`src/rtl/instr_fetch.sv`:
```
// instr_fetch: program sequencer with a 16 x 8 loadable program memory, a PC
// run by an IDLE/RUN/HALT FSM, and one registered instruction per non-stalled
// cycle. Optional JMP/JZ decoding is enabled by defining FETCH_BRANCH_EN;
// without it those opcodes issue as ordinary instructions.
module instr_fetch #(
   parameter logic [3:0] START_PC = 4'd0,
   parameter logic [7:0] NOP_WORD = 8'h00
) (
   input  logic       clk,
   input  logic       rst,
   input  logic       start,
   input  logic       stall,
   input  logic       prog_we,
   input  logic [3:0] prog_addr,
   input  logic [7:0] prog_data,
   input  logic       zero_flag,
   output logic [7:0] instr,
   output logic       instr_valid,
   output logic [3:0] pc,
   output logic       halted
);

   localparam logic [3:0] OpHalt = 4'hF;
`ifdef FETCH_BRANCH_EN
   localparam logic [3:0] OpJmp  = 4'hE;
   localparam logic [3:0] OpJz   = 4'hD;
`endif

   typedef enum logic [1:0] {StIdle, StRun, StHalt} state_e;

   state_e     state_q, state_d;
   logic [3:0] pc_q, pc_d;
   logic [7:0] instr_q, instr_d;
   logic       valid_q, valid_d;
   logic [7:0] fetch_word;

   // Not cleared by reset; zero-initialised for simulation only.
   logic [7:0] mem_q [16] = '{default: 8'h00};

`ifndef FETCH_BRANCH_EN
   // Flag is only needed by JZ.
   logic unused_zero_flag;
   assign unused_zero_flag = zero_flag;
`endif

   assign fetch_word = mem_q[pc_q];

   // Program memory write port, only open while the sequencer is not running.
   always_ff @(posedge clk) begin
      if (!rst && prog_we && (state_q != StRun)) begin
         mem_q[prog_addr] <= prog_data;
      end
   end

   // State, PC and issued-instruction registers with synchronous reset.
   always_ff @(posedge clk) begin
      if (rst) begin
         state_q <= StIdle;
         pc_q    <= 4'd0;
         instr_q <= NOP_WORD;
         valid_q <= 1'b0;
      end else begin
         state_q <= state_d;
         pc_q    <= pc_d;
         instr_q <= instr_d;
         valid_q <= valid_d;
      end
   end

   // Next-state, PC update and opcode decode; stall simply holds every register.
   always_comb begin
      state_d = state_q;
      pc_d    = pc_q;
      instr_d = instr_q;
      valid_d = valid_q;
      unique case (state_q)
         StIdle, StHalt: begin
            instr_d = NOP_WORD;
            valid_d = 1'b0;
            if (start) begin
               state_d = StRun;
               pc_d    = START_PC;
            end
         end
         StRun: begin
            if (!stall) begin
               case (fetch_word[7:4])
                  OpHalt: begin
                     state_d = StHalt;
                     instr_d = NOP_WORD;
                     valid_d = 1'b0;
                  end
`ifdef FETCH_BRANCH_EN
                  OpJmp: begin
                     pc_d    = fetch_word[3:0];
                     instr_d = NOP_WORD;
                     valid_d = 1'b0;
                  end
                  OpJz: begin
                     pc_d    = zero_flag ? fetch_word[3:0] : pc_q + 4'd1;
                     instr_d = NOP_WORD;
                     valid_d = 1'b0;
                  end
`endif
                  default: begin
                     instr_d = fetch_word;
                     valid_d = 1'b1;
                     pc_d    = pc_q + 4'd1;
                  end
               endcase
            end
         end
         default: begin
            state_d = StIdle;
            instr_d = NOP_WORD;
            valid_d = 1'b0;
         end
      endcase
   end

   assign instr       = instr_q;
   assign instr_valid = valid_q;
   assign pc          = pc_q;
   assign halted      = (state_q == StHalt);

endmodule

```
`config.mk`:
```
export PLATFORM = ihp-sg13g2
export DESIGN_NAME = instr_fetch
export DESIGN_NICKNAME = d
export VERILOG_FILES = /design/src/rtl/instr_fetch.sv
export SDC_FILE = /design/constraint.sdc
export NUM_CORES = 1
export LEC_CHECK = 0
export BUFFER_PORTS_ARGS = -buffer_cell sg13g2_buf_2
export CORE_ASPECT_RATIO = 1.2
export CORE_UTILIZATION = 60
export DETAILED_ROUTE_END_ITERATION = 16
export PLACE_DENSITY = 0.81
export SETUP_SLACK_MARGIN = 0.5
export SYNTH_ARGS = -nofsm -noshare
export SYNTH_HDL_FRONTEND = slang
export SYNTH_SLANG_ARGS = --single-unit
```
`constraint.sdc`:
```
create_clock -name clk -period 3.7 [get_ports clk]
set_input_delay 0.185 -clock clk [delete_from_list [all_inputs] [get_ports clk]]
set_output_delay 0.185 -clock clk [all_outputs]
set_load 0.03 [all_outputs]
```
==> flow_summary.ini, run 1 <==
[clocking]
clk_latency_ps = 370
cts_buffer_depth = 3
clkTransAtPathRegs_ps = 20
tritoncts = done
htree_levels = 5
cts_sinks = 147
cts_buffers = 49
post_cts_resized = 0
cts_setup_buffers = 0
root_buffer = buf_8

[yosys]
syn-mean-instance-area_um2 = 26.7
syn-instance-count = 472
synthMuxAreaShare = 0.299
synth-simple-area-share = 0.0439
ys.flop_type = dfrbpq_1
synth_xor_area_frac = 0
yosys.cell_types.count = 27
synth_comb_area_leader = multiplexers
yosys_warnings = 1
syn_area_um2 = 12600
synth-compound-area-share = 0.0308
synth-seq-cells = 147
yosysSeqAreaShare = 0.571

[detailed_routing]
via_per_inst = 5.94
ant_nets = 0
drt_pass1_iterations = 4
vias = 4113
drc = 0
wl_um = 20200
drtIter0Drc = 188
wl_per_cell_um = 29.1

[place]
placed_area_um2 = 13500
place.gp.congestion = 0.505
io_buffers = 30
dpl.hpwl_um = 14600
dp_cells = 630
pre_cts_ws_ps = 1540

[timing]
slew_violations = 0
maxSlewHeadroom = 0.731
fin_crit_sh = 0.598
whs_ps = 20.7
rsz0062_at_grt = no
hold_violations = 0
fin_skew_ps = 7.37
layout_setup_ws_ps = 1490
finalSetupViolations = 0
fin_crit_ps = 2210
worst_slew_pin_slew_ps = 674
setup-tns-final_ps = 0
fmax_mhz = 452
drv_fanout = 1

[pwr]
power_density_nw_per_um2 = 314
ir_drop_mv = 3.15
finalPower_mw = 4.74
p_leak_nw = 451

[layout]
nets = 700
fin_area_um2 = 15100
final_cells = 693
final_cell_mix = dfrbpq_1, tiehi, mux2_1, mux4_1, buf_8
syn2layout_area_growth_pct = 19.7
diodes = 0
drive_gt1_frac = 0.115
nFillCells = 797
postLayoutCoreUtil = 0.738

[floorplanning]
fp-row-count = 41
die_x_um = 167
tap_cells = 0
dieHeight_um = 194
num_io_pins = 32
initial_core_util = 0.616
coreArea_um2 = 20500
fp.dieArea_um2 = 32400

[setup_path]
r2r_cells = 9
path_max_fanout = 7
endpoint_kind = register
critPathKind = reg2reg
rrSetupSlack_ps = 1490
cp.arrival_ps = 2450
crit_path_start_kind = register
crit_required_ps = 3940
rr_endpoint = instr_valid

[status]
outcome = complete, but fails checks
violations = fanout limit

[global_routing]
grt.overflow.total = 0
grt_max_degree = 17
track_usage = 0.0873
antenna_found_initial = 0
grt_pass1_wl_um = 31700
first_global_vias = 4509

[min_path]
hold_start = prog_data[1]
hp-class = in2reg
holdPathStages = 2
hold-path-endpoint = mem_q[0][1]

[run]
cap_violations = 0
[cells by family after synthesis]
| logic type | after synthesis |
|---|---|
| other | 1 |
| flip-flops | 147 |
| AO/OA/AOI/OAI | 36 |
| multiplexers | 168 |
| buffers and inverters | 54 |
| AND/OR/NAND/NOR | 66 |
[cells in the mapped netlist (4+ instances only)]
master	n	area (µm²)
dfrbpq_1	147	7200
mux2_1	132	2400
mux4_1	36	1370
buf_1	21	152
nor2_1	18	131
buf_2	16	145
nand2_1	16	116
a21oi_1	13	118
a21o_1	12	152
a22oi_1	10	108
nand2b_1	9	81.6
nor2b_1	6	54.4
buf_16	5	227
buf_4	5	72.6
and2_1	4	36.3
nor3_1	4	36.3
[timing repair]
item / 4_1_cts / 5_1_grt
hold endpoints to repair: 1 / 0
hold buffers: 1 / 0
endpoints found under the setup margin: 0 / 0
[area by class of cell]
cell class,instances,area [µm²],share of cell area
repair buffers,63,521,0.0345
clock inverters,13,70.8,0.00469
multi-input cells,270,4710,0.312
flip-flops and latches,147,7200,0.477
clock buffers,49,1500,0.0996
inverters,4,23.6,0.00156
tie cells,147,1070,0.0707
[power breakdown]
| group | switching [mW] | internal (mW) |
|---|---|---|
| registers | 0.0876 | 2.49 |
| logic | 0.124 | 0.195 |
| clock network | 0.555 | 1.29 |
| total | 0.767 | 3.97 |
[metal layers]
layer,global-route usage,vias to the layer above,share of wire,wire length [µm]
Metal5,0,-,0,0
Metal4,0,0,0.020,399
Metal3,0.131,60,0.41,8340
Metal2,0.232,1907,0.57,11400
Metal1,-,2146,-,-
[worst max path at each step]
stage	endpoint	cells after the start	slack (ps)	start
finish	instr_valid	9	1490	register
global route	instr_valid	9	1390	register
CTS	instr_valid	9	1520	register
detailed placement	instr_valid	9	1540	register
global placement	instr_valid	9	1560	register
floorplan	register	8	2450	register
[sequential cells by signal, summed over array words and instances, names as in the netlist, named ones only]
register / flops
state_q: 2
instr: 8
instr_valid: 1
mem_q: 128
pc: 4
[critical path, stage by stage, from the launching register on]
cell	delay [ps]
dfrbpq_1	350
buf_1	270
buf_1	290
mux4_1	310
a22oi_1	150
a22oi_1	210
buf_1	160
buf_1	130
and3_1	120
nor3_1	90
Note: power is estimated with default switching activity, not from simulation.
==> run 2: changes to the inputs <==
--- a/config.mk
+++ b/config.mk
@@ -5,6 +5,7 @@
 export SDC_FILE = /design/constraint.sdc
 export NUM_CORES = 1
 export LEC_CHECK = 0
+export ABC_AREA = 1
 export BUFFER_PORTS_ARGS = -buffer_cell sg13g2_buf_2
 export CORE_ASPECT_RATIO = 1.2
 export CORE_UTILIZATION = 60
==> constraint.sdc (replaced) <==
create_clock -name clk -period 2.2 [get_ports clk]
set_input_delay 0.11 -clock clk [delete_from_list [all_inputs] [get_ports clk]]
set_output_delay 0.11 -clock clk [all_outputs]
set_load 0.03 [all_outputs]
==> run 2 against run 1 <==
Against the previous run: the flow still finishes with violations (fanout limit); register-to-register slack worse by 850 ps; design area up 9.9%; sequential share of layout area is 4.3 points lower; total power is 76% higher; largest cell class unchanged; largest power group unchanged; highest routed layer unchanged.
==> flow_summary.ini, run 2 <==
[floorplanning]
tap_cells = 0
fp.dieArea_um2 = 34700
fp-row-count = 43
dieHeight_um = 201
die_x_um = 173
num_io_pins = 32
coreArea_um2 = 22300
initial_core_util = 0.614

[clocking]
tritoncts = done
cts_buffer_depth = 3
cts_buffers = 49
cts_sinks = 147
clk_latency_ps = 370
clkTransAtPathRegs_ps = 30
htree_levels = 5
root_buffer = buf_8

[timing]
worst_slew_pin_slew_ps = 340
layout_setup_ws_ps = 641
slew_violations = 0
fin_crit_ps = 1560
drv_fanout = 1
finalSetupViolations = 0
whs_ps = 29.9
fmax_mhz = 642
fin_skew_ps = 7.81
hold_violations = 0
rsz0062_at_grt = no
setup-tns-final_ps = 0
maxSlewHeadroom = 0.864
fin_crit_sh = 0.708

[layout]
postLayoutCoreUtil = 0.744
final_common_cell = nand2_1
regArea_um2 = 7200
nFillCells = 999
diodes = 0
syn2layout_area_growth_pct = 21.2
nets = 1143
regMostFlops = mem_q
multi_input_area_um2 = 5300
final_cell_mix = nand2_1, tiehi, o21ai_1, dfrbpq_1, buf_1
largest_reg_flops = 128
drive_gt1_frac = 0.148

[setup_path]
crit_chain = buf_8 -> inv_16 -> buf_1 -> buf_1 -> buf_1 -> nand2b_1 -> nand3_1 -> nand3_1 -> nand3_1 -> nand2_1 -> nand2_2 -> a21oi_2
cp.arrival_ps = 1800
rr_endpoint = instr[3]
crit_path_start_kind = register
rrSetupSlack_ps = 640
r2r_cells = 12
slowest_delay_ps = 220
crit_required_ps = 2440
path_max_fanout = 8
endpoint_kind = register
crit_end = instr[3]
critPathKind = reg2reg
cpMaxStageDelayCell = buf_1

[pwr]
power_frac_clock = 0.373
seqPwrFrac = 0.523
switchingPower_mw = 1.58
p_leak_nw = 466
switching_share = 0.189
ir_drop_mv = 6.14
comb_power_share = 0.104
power_density_nw_per_um2 = 502
internal_power_mw = 6.76

[place]
io_buffers = 30
pre_cts_ws_ps = 384
place.gp.congestion = 0.478
dpl.hpwl_um = 17600

[detailed_routing]
wl_per_cell_um = 21.6
drtIter0Drc = 378
vias = 6151
via_per_inst = 5.41
drt-metal2-wl_um = 13700
ant_nets = 0
drt_pass1_iterations = 4
wl_metal4_um = 898
drc = 0
dr_wl_metal3_um = 9970
wl_um = 24500

[yosys]
ys.flop_type = dfrbpq_1
syn_area_um2 = 13700
yosys_warnings = 1
yosys.cell_types.count = 27
synth_common_cells = nand2_1, dfrbpq_1, o21ai_1
synth.most_common_cell = nand2_1
synth_top_area_share = 0.526
yosysSeqAreaShare = 0.526
synthTopCellsByArea = dfrbpq_1, nand2_1, o21ai_1
yosys.area.top_type = dfrbpq_1
syn-instance-count = 854
synth-seq-cells = 147
syn-mean-instance-area_um2 = 16.0

[global_routing]
grt.overflow.total = 0
first_global_vias = 6187
grt_pass1_wl_um = 39100
grt_max_degree = 17
antenna_found_initial = 0
track_usage = 0.0979

[status]
outcome = complete, but fails checks
violations = fanout limit

[run]
cap_violations = 0

[min_path]
hp-class = in2reg
-- run 2: worst max-delay path: cells and delay by family (launching register included) --
kind | cells | cell delay, ps
AO/OA/AOI/OAI | 1 | 50
buffers and inverters | 5 | 690
flip-flops | 1 | 200
AND/OR/NAND/NOR | 6 | 490
-- run 2: metal layers --
metal / GRT usage / up-vias / share of wire
Metal4: 0.000936 / 0 / 0.037
Metal1: - / 3301 / -
Metal3: 0.140 / 160 / 0.41
Metal2: 0.268 / 2690 / 0.56
Metal5: 0 / - / 0
-- run 2: power by group through the flow --
stage	Sequential, mW	Combinational (mW)	Clock, mW
floorplan	4.34	0.698	0
global placement	4.37	0.790	0
detailed placement	4.38	0.823	0
CTS	4.36	0.843	3.13
global route	4.39	0.976	3.25
finish	4.36	0.867	3.11
-- run 2: kinds of logic after synthesis --
kind of cell           count (synthesis)  share of synthesized area
AOI/OAI and AO/OA                    177                      0.121
buffers and inverters                107                     0.0865
DFF                                  147                      0.526
other                                  1                   0.000530
and+or+nand+nor                      422                      0.266
-- run 2: worst min path at each step --
stage	cells past startpoint	from	to
6_report	3	prog_data[3]	mem_q[4][3]
5_1_grt	3	prog_data[0]	mem_q[2][0]
4_1_cts	3	prog_data[4]	mem_q[6][4]
3_5_place_dp	2	rst	state_q[1]
3_3_place_gp	2	rst	state_q[1]
2_1_floorplan	1	rst	state_q[1]
-- run 2: final cells by class --
cell class | count | share of cell area
multi-input cells | 599 | 0.319
repair buffers | 126 | 0.0669
tie cells | 147 | 0.0643
clock buffers | 49 | 0.0906
inverters | 55 | 0.0203
clock inverters | 13 | 0.00426
flip-flops and latches | 147 | 0.434
-- run 2: metrics by stage --
stage / instances / power [mW] / cell area, µm²
after floorplan: 1000 / 5.04 / 14800
after global routing: 1136 / 8.62 / 16600
after global placement: 1065 / 5.16 / 14800
after CTS: 1133 / 8.33 / 16500
final: 1136 / 8.34 / 16600
after detailed placement: 1065 / 5.21 / 14800
-- run 2: timing repair --
item | in CTS | in global routing
hold endpoints to repair | 12 | 2
setup buffers | 0 | 2
hold buffers | 6 | 1
resized for setup | 3 | 6
endpoints found under the setup margin | 18 | 17
